--- src/rtl/serial_frame_rx.sv ---
// Serial frame receiver: start(0), DATA_W data bits LSB-first, optional even parity, stop(1).
// Define SERIAL_FRAME_RX_PARITY_EN to add the parity bit and the parity_err output.
module serial_frame_rx #(
    parameter int DATA_W = 4
) (
    input  logic              clk,
    input  logic              reset,
    input  logic              sin_en,
    input  logic              sin,
    output logic [DATA_W-1:0] data_out,
    output logic              valid,
    output logic              busy,
    output logic              frame_err
`ifdef SERIAL_FRAME_RX_PARITY_EN
    ,
    output logic              parity_err
`endif
);

    localparam int CNT_W = $clog2(DATA_W + 1);

    localparam logic [2:0] S_IDLE   = 3'd0;
    localparam logic [2:0] S_DATA   = 3'd1;
`ifdef SERIAL_FRAME_RX_PARITY_EN
    localparam logic [2:0] S_PARITY = 3'd2;
`endif
    localparam logic [2:0] S_STOP   = 3'd3;
    localparam logic [2:0] S_HUNT   = 3'd4;

    logic [2:0]        state_q, state_d;
    logic [CNT_W-1:0]  cnt_q,   cnt_d;
    logic [DATA_W-1:0] buf_q,   buf_d;
    logic [DATA_W-1:0] dout_q,  dout_d;
    logic              valid_q, valid_d;
    logic              ferr_q,  ferr_d;
`ifdef SERIAL_FRAME_RX_PARITY_EN
    logic              par_q,   par_d;
    logic              perr_q,  perr_d;
`endif

    always_comb begin
        // NOTE: every variable gets a default first so no path leaves it unassigned (no latch).
        state_d = state_q;
        cnt_d   = cnt_q;
        buf_d   = buf_q;
        dout_d  = dout_q;
        valid_d = 1'b0;
        ferr_d  = 1'b0;
`ifdef SERIAL_FRAME_RX_PARITY_EN
        par_d   = par_q;
        perr_d  = 1'b0;
`endif
        if (sin_en) begin
            case (state_q)
                S_IDLE: begin
                    if (!sin) begin
                        state_d = S_DATA;
                        cnt_d   = '0;
                    end
                end
                S_DATA: begin
                    buf_d = {sin, buf_q[DATA_W-1:1]};
                    cnt_d = cnt_q + CNT_W'(1);
                    if (cnt_q == CNT_W'(DATA_W - 1)) begin
`ifdef SERIAL_FRAME_RX_PARITY_EN
                        state_d = S_PARITY;
`else
                        state_d = S_STOP;
`endif
                    end
                end
`ifdef SERIAL_FRAME_RX_PARITY_EN
                S_PARITY: begin
                    par_d   = sin;
                    state_d = S_STOP;
                end
`endif
                S_STOP: begin
                    if (sin) begin
                        dout_d  = buf_q;
                        valid_d = 1'b1;
`ifdef SERIAL_FRAME_RX_PARITY_EN
                        perr_d  = ^{buf_q, par_q};
`endif
                        state_d = S_IDLE;
                    end else begin
                        // A bad stop bit means we lost framing; wait for idle line before re-arming.
                        ferr_d  = 1'b1;
                        state_d = S_HUNT;
                    end
                end
                S_HUNT: begin
                    if (sin) begin
                        state_d = S_IDLE;
                    end
                end
                default: state_d = S_IDLE;
            endcase
        end
    end

    // NOTE: sequential state uses non-blocking assignments so all registers update together.
    always_ff @(posedge clk) begin
        if (reset) begin
            state_q <= S_IDLE;
            cnt_q   <= '0;
            buf_q   <= '0;
            dout_q  <= '0;
            valid_q <= 1'b0;
            ferr_q  <= 1'b0;
`ifdef SERIAL_FRAME_RX_PARITY_EN
            par_q   <= 1'b0;
            perr_q  <= 1'b0;
`endif
        end else begin
            state_q <= state_d;
            cnt_q   <= cnt_d;
            buf_q   <= buf_d;
            dout_q  <= dout_d;
            valid_q <= valid_d;
            ferr_q  <= ferr_d;
`ifdef SERIAL_FRAME_RX_PARITY_EN
            par_q   <= par_d;
            perr_q  <= perr_d;
`endif
        end
    end

    assign data_out   = dout_q;
    assign valid      = valid_q;
    assign frame_err  = ferr_q;
    assign busy       = (state_q != S_IDLE);
`ifdef SERIAL_FRAME_RX_PARITY_EN
    assign parity_err = perr_q;
`endif

endmodule
--- config.mk ---
export PLATFORM = asap7
export DESIGN_NAME = serial_frame_rx
export DESIGN_NICKNAME = d
export VERILOG_FILES = /design/src/rtl/serial_frame_rx.sv
export SDC_FILE = /design/constraint.sdc
export NUM_CORES = 1
export LEC_CHECK = 0
export BUFFER_PORTS_ARGS = -buffer_cell BUFx2_ASAP7_75t_R
export CAP_MARGIN = 20
export CORE_MARGIN = 0.5
export CORE_UTILIZATION = 49
export CORNER = TC
export CTS_BUF_LIST = BUFx8_ASAP7_75t_R BUFx16f_ASAP7_75t_R
export DETAILED_ROUTE_END_ITERATION = 8
export PLACE_DENSITY = 0.74
export SYNTH_ARGS = -nofsm -noshare
export SYNTH_HDL_FRONTEND = slang
export SYNTH_SLANG_ARGS = --single-unit
--- constraint.sdc ---
# times in ps, capacitances in fF
create_clock -name clk -period 205 [get_ports clk]
set_clock_uncertainty 5 [all_clocks]
set_input_delay 0 -clock clk [delete_from_list [all_inputs] [get_ports clk]]
set_output_delay 0 -clock clk [all_outputs]
set_load 3 [all_outputs]
--- asap7_excerpts/config.mk ---
# Some lines of asap7/config.mk
# The design's config.mk overrides what is set with ?=.
export DONT_USE_CELLS          = *x1p*_ASAP7* *xp*_ASAP7*
export DONT_USE_CELLS          += SDF* ICG*
export MIN_ROUTING_LAYER       ?= M2
export MIN_CLK_ROUTING_LAYER   ?= M4
export MAX_ROUTING_LAYER       ?= M7
--- asap7_excerpts/tech.lef ---
# Some lines of asap7/lef/asap7_tech_1x_201209.lef
LAYER M1
  TYPE ROUTING ;
  DIRECTION VERTICAL ;
  PITCH 0.036 ;
  WIDTH 0.018 ;
END M1
LAYER M2
  TYPE ROUTING ;
  DIRECTION HORIZONTAL ;
  WIDTH 0.018 ;
  PITCH 0.045 0.036 ;
END M2
LAYER M3
  TYPE ROUTING ;
  DIRECTION VERTICAL ;
  PITCH 0.036 ;
  WIDTH 0.018 ;
END M3
LAYER M4
  TYPE ROUTING ;
  DIRECTION HORIZONTAL ;
  PITCH 0.048 ;
  WIDTH 0.024 ;
END M4
LAYER M5
  TYPE ROUTING ;
  DIRECTION VERTICAL ;
  PITCH 0.048 ;
  WIDTH 0.024 ;
END M5
LAYER M6
  TYPE ROUTING ;
  DIRECTION HORIZONTAL ;
  PITCH 0.064 ;
  WIDTH 0.032 ;
END M6
LAYER M7
  TYPE ROUTING ;
  DIRECTION VERTICAL ;
  PITCH 0.064 ;
  WIDTH 0.032 ;
  TYPE ROUTING ;
  DIRECTION VERTICAL ;
END M7
# Some lines of asap7/lef/asap7sc7p5t_28_R_1x_220121a.lef
SITE asap7sc7p5t
  CLASS CORE ;
  SIZE 0.054 BY 0.270 ;
END asap7sc7p5t
--- asap7_excerpts/setRC.tcl ---
# Some lines of asap7/setRC.tcl
# Resistance in kohm and capacitance in fF, per um of wire. Final timing uses extracted values instead.
set_layer_rc -layer M2 -resistance 4.62311E-02 -capacitance 1.84542E-01
set_layer_rc -layer M3 -resistance 3.63251E-02 -capacitance 1.53955E-01
set_layer_rc -layer M4 -resistance 2.03083E-02 -capacitance 1.89434E-01
set_layer_rc -layer M5 -resistance 1.93005E-02 -capacitance 1.71593E-01
set_layer_rc -layer M6 -resistance 1.18619E-02 -capacitance 1.76146E-01
set_layer_rc -layer M7 -resistance 1.25311E-02 -capacitance 1.47030E-01
set_wire_rc -signal -resistance 3.23151E-02 -capacitance 1.73323E-01
set_wire_rc -clock -resistance 5.13971E-02 -capacitance 1.44549E-01
--- asap7_excerpts/cells.lib ---
/* Parts of the Liberty data used for synthesis and timing (excerpt, values as in the source).
   Cells: for some kinds of gate, the type with the most instances after synthesis of run 1. Some
   cells of the worst setup path after layout of run 1 are included. Delay tables are given for some
   arcs of that path. Further tables are examples, with their first few index points only. All files
   have the units and conditions of the first. Everything else is left out. */
/* asap7/lib/NLDM/asap7sc7p5t_AO_RVT_TT_nldm_211120.lib.gz */
library (asap7sc7p5t_AO_RVT_TT_nldm_211120) {
  delay_model : table_lookup;
  capacitive_load_unit (1,ff);
  leakage_power_unit : "1pW";
  time_unit : "1ps";
  voltage_unit : "1V";
  input_threshold_pct_fall : 50;
  input_threshold_pct_rise : 50;
  nom_temperature : 25;
  nom_voltage : 0.7;
  output_threshold_pct_fall : 50;
  output_threshold_pct_rise : 50;
  slew_lower_threshold_pct_fall : 10;
  slew_lower_threshold_pct_rise : 10;
  slew_upper_threshold_pct_fall : 90;
  slew_upper_threshold_pct_rise : 90;
  operating_conditions (PVT_0P7V_25C) {
    process : 1;
    temperature : 25;
    voltage : 0.7;
  }
  cell (AOI21x1_ASAP7_75t_R) {
    area : 0.11664;
    leakage_power () {
      value : 126.959;
    }
    pin (Y) {
      direction : output;
      function : "(!A1 * !B) + (!A2 * !B)";
      max_capacitance : 23.04;
    }
    pin (A1) {
      direction : input;
      capacitance : 1.11252;
      rise_capacitance : 1.09883;
      fall_capacitance : 1.11252;
    }
    pin (A2) {
      direction : input;
      capacitance : 0.963289;
      rise_capacitance : 0.963289;
      fall_capacitance : 0.962465;
    }
    pin (B) {
      direction : input;
      capacitance : 1.13437;
      rise_capacitance : 1.13437;
      fall_capacitance : 1.1324;
    }
  }
}
/* asap7/lib/NLDM/asap7sc7p5t_INVBUF_RVT_TT_nldm_220122.lib.gz */
library (asap7sc7p5t_INVBUF_RVT_TT_nldm_211120) {
  lu_table_template (delay_template_7x7_x1) {
    variable_1 : input_net_transition;
    variable_2 : total_output_net_capacitance;
  }
  cell (BUFx3_ASAP7_75t_R) {
    area : 0.08748;
    pin (Y) {
      direction : output;
      function : "A";
      max_capacitance : 92.16;
      timing () {
        related_pin : "A";
        timing_sense : positive_unate;
        timing_type : combinational;
        cell_fall (delay_template_7x7_x1) {
          index_1 ("5, 10, 20, 40, 80, 160, 320");
          index_2 ("1.44, 2.88, 5.76, 11.52, 23.04, 46.08, 92.16");
          values ( \
            "16.6395, 18.8667, 22.6254, 29.2754, 41.9648, 67.0208, 116.975", \
            "18.3329, 20.5664, 24.3236, 30.9962, 43.6936, 68.7655, 118.733", \
            "22.0225, 24.2364, 27.9728, 34.4761, 47.1618, 72.2073, 122.171", \
            "28.2286, 30.5576, 34.4179, 41.1153, 53.6814, 78.6843, 128.637", \
            "36.802, 39.3076, 43.3931, 50.3196, 63.009, 88.0221, 137.98", \
            "48.5232, 51.374, 55.7983, 62.9923, 75.8811, 100.929, 150.946", \
            "64.3952, 67.6884, 72.6856, 80.5673, 93.6845, 118.575, 168.232" \
          );
        }
      }
    }
    pin (A) {
      direction : input;
      capacitance : 0.62959;
      rise_capacitance : 0.62959;
      fall_capacitance : 0.629566;
    }
  }
  cell (INVx1_ASAP7_75t_R) {
    area : 0.04374;
    leakage_power () {
      value : 51.1588;
    }
    pin (Y) {
      direction : output;
      function : "!A";
      max_capacitance : 46.08;
    }
    pin (A) {
      direction : input;
      capacitance : 0.619928;
      rise_capacitance : 0.619928;
      fall_capacitance : 0.619647;
    }
  }
}
/* asap7/lib/NLDM/asap7sc7p5t_OA_RVT_TT_nldm_211120.lib.gz */
library (asap7sc7p5t_OA_RVT_TT_nldm_211120) {
  lu_table_template (delay_template_7x7_x1) {
    variable_1 : input_net_transition;
    variable_2 : total_output_net_capacitance;
  }
  cell (OA211x2_ASAP7_75t_R) {
    area : 0.11664;
    leakage_power () {
      value : 158.446;
    }
    pin (Y) {
      direction : output;
      function : "(A1 * B * C) + (A2 * B * C)";
      max_capacitance : 92.16;
      timing () {
        related_pin : "A2";
        timing_sense : positive_unate;
        timing_type : combinational;
        cell_fall (delay_template_7x7_x1) {
          index_1 ("5, 10, 20, 40, 80, 160, 320");
          index_2 ("1.44, 2.88, 5.76, 11.52, 23.04, 46.08, 92.16");
          values ( \
            "31.5578, 35.5282, 41.8861, 52.5695, 72.0952, 109.872, 184.95", \
            "32.887, 36.8456, 43.1907, 53.945, 73.4635, 111.245, 186.321", \
            "35.7935, 39.7477, 46.1009, 56.8596, 76.3913, 114.163, 189.254", \
            "42.454, 46.3592, 52.7151, 63.1819, 82.8913, 120.75, 195.743", \
            "53.2941, 57.3994, 63.9327, 74.7721, 94.315, 132.015, 206.982", \
            "68.507, 72.948, 79.8174, 90.9587, 110.754, 148.618, 223.711", \
            "90.3945, 95.163, 102.684, 114.278, 134.36, 172.45, 247.637" \
          );
        }
      }
    }
    pin (A1) {
      direction : input;
      capacitance : 0.488092;
      rise_capacitance : 0.483123;
      fall_capacitance : 0.488092;
    }
    pin (A2) {
      direction : input;
      capacitance : 0.516908;
      rise_capacitance : 0.516651;
      fall_capacitance : 0.516908;
    }
    pin (B) {
      direction : input;
      capacitance : 0.393812;
      rise_capacitance : 0.393812;
      fall_capacitance : 0.387549;
    }
    pin (C) {
      direction : input;
      capacitance : 0.404454;
      rise_capacitance : 0.404454;
      fall_capacitance : 0.395856;
    }
  }
}
/* asap7/lib/NLDM/asap7sc7p5t_SEQ_RVT_TT_nldm_220123.lib */
library (asap7sc7p5t_SEQ_RVT_TT_nldm_220123) {
  power_lut_template (passive_power_template_7x1) {
    variable_1 : input_transition_time;
  }
  cell (DFFHQNx1_ASAP7_75t_R) {
    area : 0.2916;
    leakage_power () {
      value : 229.737;
    }
    pin (QN) {
      direction : output;
      function : "IQN";
      max_capacitance : 46.08;
    }
    pin (CLK) {
      direction : input;
      capacitance : 0.474736;
      rise_capacitance : 0.474467;
      fall_capacitance : 0.474736;
      internal_power () {
        when : "(!D * !QN)";
        fall_power (passive_power_template_7x1) {
          index_1 ("5, 10");
          values ( \
            "0.573837, 0.570405" \
          );
        }
      }
    }
    pin (D) {
      direction : input;
      capacitance : 0.558822;
      rise_capacitance : 0.558822;
      fall_capacitance : 0.555706;
    }
    ff (IQN,IQNN) {
      clocked_on : "CLK";
      next_state : "!D";
    }
  }
}
/* asap7/lib/NLDM/asap7sc7p5t_SIMPLE_RVT_TT_nldm_211120.lib.gz */
library (asap7sc7p5t_SIMPLE_RVT_TT_nldm_211120) {
  lu_table_template (delay_template_7x7_x1) {
    variable_1 : input_net_transition;
    variable_2 : total_output_net_capacitance;
  }
  cell (NAND2x1_ASAP7_75t_R) {
    area : 0.08748;
    leakage_power () {
      value : 91.2355;
    }
    pin (Y) {
      direction : output;
      function : "(!A) + (!B)";
      max_capacitance : 46.08;
    }
    pin (A) {
      direction : input;
      capacitance : 0.990183;
      rise_capacitance : 0.990183;
      fall_capacitance : 0.953971;
    }
    pin (B) {
      direction : input;
      capacitance : 0.990331;
      rise_capacitance : 0.988843;
      fall_capacitance : 0.990331;
    }
  }
  cell (OR3x1_ASAP7_75t_R) {
    area : 0.08748;
    pin (Y) {
      direction : output;
      function : "(A) + (B) + (C)";
      max_capacitance : 46.08;
      timing () {
        related_pin : "C";
        timing_sense : positive_unate;
        timing_type : combinational;
        cell_fall (delay_template_7x7_x1) {
          index_1 ("5, 10, 20, 40, 80, 160, 320");
          index_2 ("0.72, 1.44, 2.88, 5.76, 11.52, 23.04, 46.08");
          values ( \
            "27.9606, 31.5357, 37.4773, 47.77, 66.8839, 104.335, 178.991", \
            "29.074, 32.6708, 38.621, 48.8835, 68.0187, 105.477, 180.134", \
            "31.1625, 34.7543, 40.6799, 50.9759, 70.111, 107.56, 182.219", \
            "34.8504, 38.4776, 44.4442, 54.7112, 73.8859, 111.315, 185.969", \
            "40.131, 43.9123, 50.0861, 60.5315, 79.814, 117.305, 191.944", \
            "47.9471, 51.9898, 58.5046, 69.3361, 88.8213, 126.511, 201.259", \
            "60.1479, 64.6324, 71.6151, 82.9485, 102.859, 140.383, 215.225" \
          );
        }
      }
    }
    pin (A) {
      direction : input;
      capacitance : 0.591509;
      rise_capacitance : 0.591509;
      fall_capacitance : 0.589412;
    }
    pin (B) {
      direction : input;
      capacitance : 0.553062;
      rise_capacitance : 0.541743;
      fall_capacitance : 0.553062;
    }
    pin (C) {
      direction : input;
      capacitance : 0.553348;
      rise_capacitance : 0.540973;
      fall_capacitance : 0.553348;
    }
  }
}
Cells and area after synthesis of run 1, for the excerpt's cell types
{ "synth_cell_usage": {"columns": ["cell_type", "count", "total_area_um2"], "rows": [
  ["DFFHQNx1", 16, 4.666],
  ["INVx1", 16, 0.700],
  ["OA211x2", 9, 1.050],
  ["NAND2x1", 9, 0.787],
  ["AOI21x1", 3, 0.350],
  ["OR3x1", 3, 0.262],
  ["other types (18)", 23, 2.566],
  ["all cells", 79, 10.381]
]} }

Slew, load and delay along the final worst setup path of run 1
With extracted wires. A load is pins plus wire; the timer also models wire resistance, so a delay can differ from the table's value at that load.
{ "layout_path_start": {"path_type": "reg-to-reg", "launch_clock_arrival_ps": 43.1} }
{ "layout_arcs": {"columns": ["cell_type", "pins", "edges", "input_wire_delay_ps", "in_slew_ps", "fanout", "load_fF", "cell_delay_ps", "t_out_ps"], "rows": [
  ["DFFHQNx2", "CLK -> QN", "rise -> rise", 0.0, 13.4, 5, 5.32, 70.0, 113.1],
  ["NAND2x2", "B -> Y", "rise -> fall", 0.5, 40.5, 2, 1.50, 13.2, 126.8],
  ["BUFx3", "A -> Y", "fall -> fall", 0.1, 15.0, 2, 1.62, 20.4, 147.4],
  ["OR3x1", "C -> Y", "fall -> fall", 0.1, 8.5, 2, 1.45, 32.3, 179.8],
  ["BUFx3", "A -> Y", "fall -> fall", 0.1, 17.0, 2, 1.99, 21.7, 201.6],
  ["OA211x2", "A2 -> Y", "fall -> fall", 0.2, 9.5, 1, 0.87, 31.2, 232.9]
]} }
{ "layout_capture": {"arrival_ps": 233.0, "t_required_ps": 238.4, "path_slack_ps": 5.4} }

==> summary.txt, run 1 <==
Clock tree
  – Clk sinks: 16
  – CTS clock-pin slew for the worst setup and hold paths: 13 ps
  – Total CTS buffers: 3
  – CTS max path bufs: 2
  – CTS root buffer: BUFx8
  – Later-pin clock latency in the skew report: around 43 ps
  – H-tree depth: 1
  – CTS tree: built

Yosys
  – Unique masters post-synth: 24
  – Mapped Cells: 79
  – Post-Syn Area: slightly above 10 um^2
  – YS warnings: 1
  – Synth async-reset ratio: 0
  – Synth Flop Type: DFFHQNx1
  – Syn_nets: 83
  – Synth area leaders: DFFHQNx1 45%, OA211x2 10%, NAND2x1 7.6%, INVx1 6.7%, AOI21x1 3.4%
  – Largest area contributor in the netlist: DFFHQNx1
  – Number of synthesized register bits: 16
  – Synth top area share: 0.449
  – Post-synthesis sequential area ratio: 0.449
  – Mean post-synth cell area: 0.131 um^2

Worst setup path
  – CP Buf/Inv Count: 2
  – Slowest stage delay, CP: 70 ps
  – Crit Path Max Fanout: 5
  – Worst EP required: 238 ps
  – Family with the most delay on the worst path: flip-flops
  – Kind of critical path: flip-flop to flip-flop
  – Startpoint types: flip-flop
  – Slowest CP cell: DFFHQNx2
  – Crit path top cell by count: BUFx3
  – CP endpoint kind: flip-flop
  – CP Cell Sequence: NAND2x2 -> BUFx3 -> OR3x1 -> BUFx3 -> OA211x2
  – CP Data Arrival Time: 233 ps

Power
  – Int Power: about 0.00017 W
  – Sw Pwr: 0.0000420 W
  – Clk pwr share: 0.451
  – Power density cells: between 15000 and 20000 nW/um^2
  – Share of power burned in registers: 0.457
  – Power Total: 0.000214 W
  – Peak VDD IR: 5.76 mV
  – Net Sw Frac: 0.196
  – Combinational Power Share: 0.092
  – Leak Pwr: 13.3 nW

Layout
  – Fin cells: 135
  – Area growth, synth to finish: 31.3%
  – Antenna diode count: 0
  – Layout cell share with drive strength beyond 1: 0.495
  – Fin nets: 108

Timing
  – Fin. Hold Viols: 0
  – Worst Tran Pin Value: 62.1 ps
  – Tcrit/Tclk final: 0.974
  – Post-route minimum period: 200 ps
  – Final setup violation count: 0
  – RSZ-0062 raised after global routing: false
  – Post-route setup TNS: 0 ps
  – Slew Limit Fails: 0
  – Achievable Freq: roughly 5 GHz
  – Rel. slew slack: 0.806

Place
  – Port bufs: 10
  – Placer Congestion: 0.477
  – DPL Wire Length: approximately 100 um
  – DP Cell Count: 123

Die
  – Std-Cell Rows: 16
  – Core ar.: 19.6 um^2
  – Initial core utilization: 0.530
  – Top-Level Pins: 11
  – Chip Width: 5.60 um
  – Chip height: 5.60 um
  – Die ar.: 31.4 um^2

Flow run
  – Maximum Capacitance Violations: 0

Route
  – DRT Wirelength: 155 um
  – Drt wl/cell: roughly 1.1 um
  – Vias: roughly 730
  – Via/cell ratio: 5.39
  – First-pass DRT Iterations: 2
  – Starting DRC count in detailed routing: 10
  – DR DRC count: 0
  – Post-DRT Antenna Nets: 0

GRT
  – Largest net degree at the start of global routing: 13
  – Total GRT Usage: 0.0711
  – First-pass GRT wire length: 263 um
  – Vias in the first global route: 664
  – Total gr overflow: 0

Status
  – Outcome: complete, no violations

Hold path
  – Worst min-delay path class: input pin to flip-flop
sequential cells by signal, summed over array words and instances, names as in the netlist:
name and flops:
frame_err 1, valid 1, state_q 3, buf_q 4
cnt_q 3, data_out 4
layout make-up:
cell class	count	area [um^2]
clock buffer	4	0.700
tap	32	0.933
fill	100	5.96
multi-input combinational	43	4.67
timing repair buffer	23	1.85
inverter	17	0.787
sequential	16	4.69
worst reg2reg max path: stages (launching register included):
cell and delay, ps:
DFFHQNx2 70, NAND2x2 14, BUFx3 21, OR3x1 32, BUFx3 22, OA211x2 31
metrics by stage:
stage	setup WS (ps)	utilization	hold WS, ps	area [um^2]
2_1_floorplan	-9.37	-	-2.02	10.4
6_report	5.40	0.696	6.70	13.6
3_5_place_dp	-4.72	0.625	21.5	12.2
5_1_grt	0.455	0.696	8.73	13.6
3_3_place_gp	-1.22	0.625	20.2	12.2
4_1_cts	1.21	0.688	5.37	13.5
power groups by stage:
stage	Clock, W	Sequential, W	Combinational [W]
global route	0.000100	0.0000979	0.0000206
CTS	0.0000969	0.0000977	0.0000193
detailed placement	0	0.000100	0.0000166
finish	0.0000965	0.0000978	0.0000196
global placement	0	0.000100	0.0000163
floorplan	0	0.000101	0.0000123
cell usage after synthesis, types with 2 or more instances:
library cell  count
DFFHQNx1         16
INVx1            16
NAND2x1           9
OA211x2           9
AOI21x1           3
OR3x1             3
AND2x2            2
AND3x1            2
AO21x1            2
BUFx2             2
OR2x2             2
per-layer routing:
| metal | GRT usage | routed length, um | vias up |
|---|---|---|---|
| M1 | - | - | 309 |
| M2 | 0.167 | 62 | 385 |
| M3 | 0.129 | 76 | 25 |
| M4 | 0.0218 | 11 | 8 |
| M5 | 0.0331 | 5 | 0 |
| M6 | 0 | 0 | 0 |
| M7 | 0 | 0 | - |
cells by family (layout without fill, tap and decap cells):
family / count (synthesis) / in the layout / synth area share
buffers and inverters: 20 / 44 / 0.101
AOI/OAI and AO/OA: 18 / 18 / 0.204
DFF: 16 / 16 / 0.449
and+or+nand+nor: 25 / 25 / 0.246
timing repair:
| action | in CTS | in global routing |
|---|---|---|
| gates resized for setup | 1 | 4 |
| hold buffers | 6 | 0 |
| setup buffers | 1 | 1 |
| endpoints found under the setup margin | 3 | 10 |
| hold endpoints to repair | 6 | 0 |
| pin swaps | 3 | 0 |
cell usage in the layout (no fill, tap or decap), types with 2 or more instances in the layout:
master	n
AND2x2	2
AND3x1	2
AO21x1	2
AOI21x1	3
BUFx2	15
BUFx3	7
BUFx8	4
DFFHQNx1	14
DFFHQNx2	2
INVx1	14
INVx2	3
NAND2x1	9
OA211x2	9
OR2x2	2
OR3x1	3
path summary, 6_finish.rpt:
path,from,cells after the start,endpoint,slack [ps]
setup / recovery,state_q[2],5,cnt_q[0],5
hold / removal,sin_en,4,state_q[2],7
setup reg to reg,state_q[2],5,cnt_q[0],5
hold reg to reg,cnt_q[2],2,cnt_q[2],64
(Power assumes the default switching activity.)
==> inputs of run 2 (changes only) <==
==> constraint.sdc (replaced) <==
# times in ps, capacitances in fF
create_clock -name clk -period 205 [get_ports clk]
set_clock_uncertainty 5 [all_clocks]
set_input_delay 0 -clock clk [delete_from_list [all_inputs] [get_ports clk]]
set_output_delay 0 -clock clk [all_outputs]
set_load 0.5 [all_outputs]
==> summary.txt, run 2 (synthesis gave the netlist of run 1 again) <==
GRT
  – Total GRT Usage: 0.0729 (was 0.0711)
  – First-pass GRT wire length: 267 um (was 263 um)
  – Total gr overflow: 0 (unchanged)
  – Largest net degree at the start of global routing: 13 (unchanged)
  – Vias in the first global route: 668 (was 664)

Route
  – DRT Wirelength: 163 um (was 155 um)
  – WL M2: 62 um (unchanged)
  – Starting DRC count in detailed routing: 8 (was 10)
  – DR DRC count: 0 (unchanged)
  – First-pass DRT Iterations: 2 (unchanged)
  – Via/cell ratio: 5.37 (was 5.39)
  – Drt wl/cell: 1.19 um (was 1.15 um)
  – Post-DRT Antenna Nets: 0 (unchanged)
  – Vias: 736 (was 727)
  – DR WL M3: 82 um (was 76 um)
  – M4 WL: 11 um (unchanged)

Die
  – Die ar.: 31.4 um^2 (unchanged)
  – Initial core utilization: 0.530 (unchanged)
  – Top-Level Pins: 11 (unchanged)
  – Chip height: 5.60 um (unchanged)
  – Std-Cell Rows: 16 (unchanged)
  – Chip Width: 5.60 um (unchanged)
  – Core ar.: 19.6 um^2 (unchanged)

Power
  – Power density cells: 15500 nW/um^2 (was 15700 nW/um^2)
  – Int Power: 0.000172 W (about the same)
  – Leak Pwr: 13.6 nW (was 13.3 nW)
  – Net Sw Frac: 0.197 (was 0.196)
  – Share of power burned in registers: 0.456 (was 0.457)
  – Peak VDD IR: 5.77 mV (was 5.76 mV)
  – Combinational Power Share: 0.093 (was 0.092)
  – Sw Pwr: 0.0000422 W (was 0.0000420 W)
  – Power Total: 0.000215 W (was 0.000214 W)
  – Clk pwr share: 0.451 (about the same)

Clock tree
  – H-tree depth: 1 (unchanged)
  – CTS tree: built (unchanged)
  – CTS root buffer: BUFx8 (unchanged)
  – Total CTS buffers: 3 (unchanged)
  – Clk sinks: 16 (unchanged)
  – CTS clock-pin slew for the worst setup and hold paths: 13 ps (about the same)
  – CTS max path bufs: 2 (unchanged)
  – Later-pin clock latency in the skew report: 43 ps (about the same)

Timing
  – Post-route minimum period: 202 ps (was 200 ps)
  – Tcrit/Tclk final: 0.986 (was 0.974)
  – Slew Limit Fails: 0 (unchanged)
  – Hold WS: 6.73 ps (was 6.70 ps)
  – Final setup violation count: 0 (unchanged)
  – Fin. Hold Viols: 0 (unchanged)
  – Rel. slew slack: 0.808 (was 0.806)
  – Worst Tran Pin Value: 61.6 ps (was 62.1 ps)
  – RSZ-0062 raised after global routing: true (was false)
  – Worst setup margin: 2.88 ps (was 5.40 ps)
  – Achievable Freq: 4.95 GHz (was 5.01 GHz)

Layout
  – FF/Latch Area: 4.69 um^2 (unchanged)
  – Area of the multi-input gates: 4.72 um^2 (was 4.67 um^2)
  – Post-route cell area: 13.8 um^2 (was 13.6 um^2)
  – Area growth, synth to finish: 33.3% (was 31.3%)
  – Fin cells: 137 (was 135)
  – Fin nets: 110 (was 108)
  – Fillers: 100 (unchanged)
  – Antenna diode count: 0 (unchanged)
  – Layout cell share with drive strength beyond 1: 0.505 (was 0.495)
  – Commonest cells after routing, fill and taps aside: 16 x BUFx2, 15 x INVx1, 14 x DFFHQNx1 (was 15 x BUFx2, 14 x INVx1, 14 x DFFHQNx1)
  – Commonest non-fill, non-tap cell in the layout: BUFx2 (unchanged)

Hold path
  – Hold path cells: 4 (unchanged)
  – Hold_sp: sin_en (unchanged)
  – Worst hold path endpoint: state_q[2] (unchanged)
  – Worst min-delay path class: input pin to flip-flop (unchanged)

Worst setup path
  – CP endpoint kind: flip-flop (unchanged)
  – R2R depth: 5 (unchanged)
  – Slowest CP cell: DFFHQNx2 (unchanged)
  – Worst r2r src: state_q[1] (was state_q[2])
  – Flop2flop setup slack: 3 ps (was 5 ps)
  – Worst EP required: 232 ps (was 238 ps)
  – Slowest stage delay, CP: 70 ps (about the same)
  – Kind of critical path: flip-flop to flip-flop (unchanged)
  – Startpoint types: flip-flop (unchanged)
  – CP Cell Sequence: NAND2x2 -> OR3x1 -> BUFx6f -> NAND2x1 -> OA211x2 (was NAND2x2 -> BUFx3 -> OR3x1 -> BUFx3 -> OA211x2)
  – FF-to-FF End: buf_q[0] (was cnt_q[0])
  – Crit Path Max Fanout: 7 (was 5)
  – CP Data Arrival Time: 229 ps (was 233 ps)

Flow run
  – Maximum Capacitance Violations: 0 (unchanged)

Place
  – Post-DP Area: 12.2 um^2 (unchanged)
  – DP Cell Count: 123 (unchanged)
  – Pre-CTS setup slack: -4.72 ps (unchanged)
  – DPL Wire Length: 104 um (unchanged)
  – Port bufs: 10 (unchanged)
  – Placer Congestion: 0.477 (unchanged)

Status
  – Outcome: complete, no violations (unchanged)
-- run 2: changes by cell type in the layout (fill, tap and decap cells not counted) --
cell / before / now
BUFx2: 15 / 16
BUFx3: 7 / 8
INVx1: 14 / 15
INVx2: 3 / 2
NAND2x1: 9 / 8
NAND2x2: 1 / 2
-- run 2: worst max-delay path by stage --
stage | from | slack [ps] | end | cells after the start
final | state_q[1] | 3 | buf_q[0] | 5
after CTS | state_q[2] | 0.5 | cnt_q[1] | 5
after global placement | state_q[2] | -1 | buf_q[1] | 5
after floorplan | state_q[2] | -9 | cnt_q[2] | 5
after global routing | state_q[0] | -2 | data_out[1] | 4
after detailed placement | state_q[1] | -5 | cnt_q[1] | 5
-- run 2: what timing repair did --
action,CTS,global route
pin swaps,2,1
setup buffers,2,2
setup endpoints to repair,2,11
hold endpoints to repair,6,0
hold buffers,6,0
gates resized for setup,0,4
-- run 2: metal layers --
metal  global-route usage  vias to the layer above  part of all wire
M1                      -                      313                 -
M6                      0                        0                 0
M4                 0.0218                        8             0.067
M7                      0                        -                 0
M3                  0.139                       30              0.50
M5                 0.0331                        0             0.037
M2                  0.164                      385              0.38
-- run 2: stage by stage --
| step | utilization | setup TNS, ps |
|---|---|---|
| 2_1_floorplan | - | -18.5 |
| 3_3_place_gp | 0.625 | -4.73 |
| 3_5_place_dp | 0.625 | -12.1 |
| 4_1_cts | 0.692 | 0 |
| 5_1_grt | 0.706 | -7.24 |
| 6_report | 0.706 | 0 |
-- run 2: cell type report --
class	instances	area share
Timing Repair Buffer	25	0.145
Sequential cell	16	0.339
Multi-Input combinational cell	43	0.341
Clock buffer	4	0.0506
Tap cell	32	0.0674
Inverter	17	0.0558
-- run 2: power by group through the flow --
stage	Clock, W	Sequential, W	Combinational (W)
floorplan	0	0.000101	0.0000119
global placement	0	0.000100	0.0000159
detailed placement	0	0.000100	0.0000162
CTS	0.0000969	0.0000977	0.0000188
global route	0.000100	0.0000979	0.0000209
finish	0.0000967	0.0000978	0.0000200
-- run 2: critical path, delay by kind of cell (launching register included) --
kind                   cells  cell delay (ps)
AND/OR/NAND/NOR            3               61
AO/OA/AOI/OAI              1               28
buffers and inverters      1               26
flip-flops                 1               70
==> inputs of run 3 (changes only) <==
--- a/config.mk
+++ b/config.mk
@@ -13,6 +13,7 @@
 export CTS_BUF_LIST = BUFx8_ASAP7_75t_R BUFx16f_ASAP7_75t_R
 export DETAILED_ROUTE_END_ITERATION = 8
 export PLACE_DENSITY = 0.74
+export REMOVE_ABC_BUFFERS = 1
 export SYNTH_ARGS = -nofsm -noshare
 export SYNTH_HDL_FRONTEND = slang
 export SYNTH_SLANG_ARGS = --single-unit
==> summary.txt, run 3 (synthesis gave the netlist of run 1 again) <==
Hold path
  – Worst min-delay path class: input pin to flip-flop (unchanged)
  – Hold path cells: 4 (unchanged)

Worst setup path
  – R2R depth: 5 (unchanged)
  – CP Data Arrival Time: 229 ps (about the same)
  – Startpoint types: flip-flop (unchanged)
  – Kind of critical path: flip-flop to flip-flop (unchanged)
  – Worst EP required: 233 ps (was 232 ps)
  – Crit Path Max Fanout: 7 (unchanged)
  – CP endpoint kind: flip-flop (unchanged)

Layout
  – Fin nets: 108 (was 110)
  – Commonest non-fill, non-tap cell in the layout: BUFx2 (unchanged)
  – Layout cell share with drive strength beyond 1: 0.466 (was 0.505)
  – Antenna diode count: 0 (unchanged)
  – Area growth, synth to finish: 31.2% (was 33.3%)
  – Commonest cells after routing, fill and taps aside: 16 x BUFx2, 15 x INVx1, 15 x DFFHQNx1 (was 16 x BUFx2, 15 x INVx1, 14 x DFFHQNx1)
  – Post-route cell area: 13.6 um^2 (was 13.8 um^2)

Timing
  – Tcrit/Tclk final: 0.985 (was 0.986)
  – Post-route minimum period: 202 ps (about the same)
  – Final setup violation count: 0 (unchanged)
  – Fin. Hold Viols: 0 (unchanged)
  – Achievable Freq: 4.95 GHz (about the same)
  – Worst Tran Pin Value: 60.4 ps (was 61.6 ps)
  – Slew Limit Fails: 0 (unchanged)
  – Rel. slew slack: 0.811 (was 0.808)
  – RSZ-0062 raised after global routing: true (unchanged)

Clock tree
  – CTS max path bufs: 2 (unchanged)
  – CTS root buffer: BUFx8 (unchanged)
  – Total CTS buffers: 3 (unchanged)
  – Clk sinks: 16 (unchanged)
  – CTS clock-pin slew for the worst setup and hold paths: 13 ps (about the same)
  – CTS tree: built (unchanged)
  – Later-pin clock latency in the skew report: 44 ps (was 43 ps)
  – H-tree depth: 1 (unchanged)

Die
  – Chip height: 5.60 um (unchanged)
  – Top-Level Pins: 11 (unchanged)
  – Die ar.: 31.4 um^2 (unchanged)
  – Chip Width: 5.60 um (unchanged)
  – Core ar.: 19.6 um^2 (unchanged)
  – Initial core utilization: 0.530 (unchanged)
  – Std-Cell Rows: 16 (unchanged)

GRT
  – First-pass GRT wire length: 288 um (was 267 um)
  – Vias in the first global route: 691 (was 668)
  – Largest net degree at the start of global routing: 13 (unchanged)
  – Total GRT Usage: 0.0796 (was 0.0729)
  – Total gr overflow: 0 (unchanged)

Power
  – Power Total: 0.000214 W (was 0.000215 W)
  – Power density cells: 15700 nW/um^2 (was 15500 nW/um^2)
  – Leak Pwr: 13.1 nW (was 13.6 nW)
  – Peak VDD IR: 5.55 mV (was 5.77 mV)

Route
  – Post-DRT Antenna Nets: 0 (unchanged)
  – DRT Wirelength: 175 um (was 163 um)
  – WL M2: 69 um (was 62 um)
  – M4 WL: 10 um (was 11 um)
  – Vias: 732 (was 736)
  – DR DRC count: 0 (unchanged)
  – Via/cell ratio: 5.42 (was 5.37)
  – Drt wl/cell: 1.30 um (was 1.19 um)
  – DR WL M3: 87 um (was 82 um)
  – First-pass DRT Iterations: 3 (was 2)
  – Starting DRC count in detailed routing: 19 (was 8)

Status
  – Outcome: complete, no violations (unchanged)

Place
  – Post-DP Area: 12.2 um^2 (unchanged)
  – DPL Wire Length: 120 um (was 104 um)
  – Placer Congestion: 0.476 (was 0.477)
  – Port bufs: 10 (unchanged)

Flow run
  – Maximum Capacitance Violations: 0 (unchanged)
## run 3: changes by cell type in the layout (fill, tap and decap cells not counted), sizes merged
cell / previous run / this run
BUF: 29 / 26
AND5: 1 / 2
## run 3: timing repair
item / in CTS / in global routing
setup endpoints to repair: 0 / 9
hold endpoints to repair: 6 / 0
resized for setup: 0 / 2
setup buffers: 0 / 1
hold buffers: 6 / 0
## run 3: layer usage
metal / global-route usage / part of all wire / vias up
M1: - / - / 313
M2: 0.166 / 0.39 / 384
M3: 0.159 / 0.50 / 26
M4: 0.0175 / 0.057 / 9
M5: 0.0481 / 0.040 / 0
M6: 0 / 0 / 0
M7: 0 / 0 / -
## run 3: power by group
group,leakage [nW],internal [W],switching [W]
sequential,3.58,0.0000959,0.00000198
combinational,8.57,0.00000942,0.00000914
clock,0.955,0.0000659,0.0000313
total,13.1,0.000171,0.0000424
## run 3: critical path, stage by stage (launching register included)
cell and delay, ps:
DFFHQNx2 71, NAND2x2 15, OR3x1 36, BUFx6f 24, NAND2x1 10, OA211x2 28
## run 3: path summary, 6_finish.rpt
check	from	slack [ps]	to
min	sin_en	8	state_q[1]
min reg2reg	cnt_q[2]	69	cnt_q[2]
max reg2reg	state_q[2]	3	buf_q[3]
max	state_q[2]	3	buf_q[3]
## run 3: final cells by class
type	instances	area [um^2]
Clock buffer	4	0.700
Fill cell	107	5.98
Inverter	17	0.773
Multi-Input combinational cell	44	4.78
Timing Repair Buffer	22	1.75
Tap cell	32	0.933
Sequential cell	16	4.68
## run 3: through the flow
step           hold WS, ps  TNS (ps)  instances   util  setup WS, ps
6_report              7.82         0        135  0.695          3.11
5_1_grt               8.79     -10.3        135  0.695         -4.14
4_1_cts               5.07         0        133  0.683          1.09
3_5_place_dp          20.9     -15.4        123  0.625         -4.26
3_3_place_gp          20.9         0        123  0.625          2.34
2_1_floorplan        -10.3     -39.7         76      -         -18.4
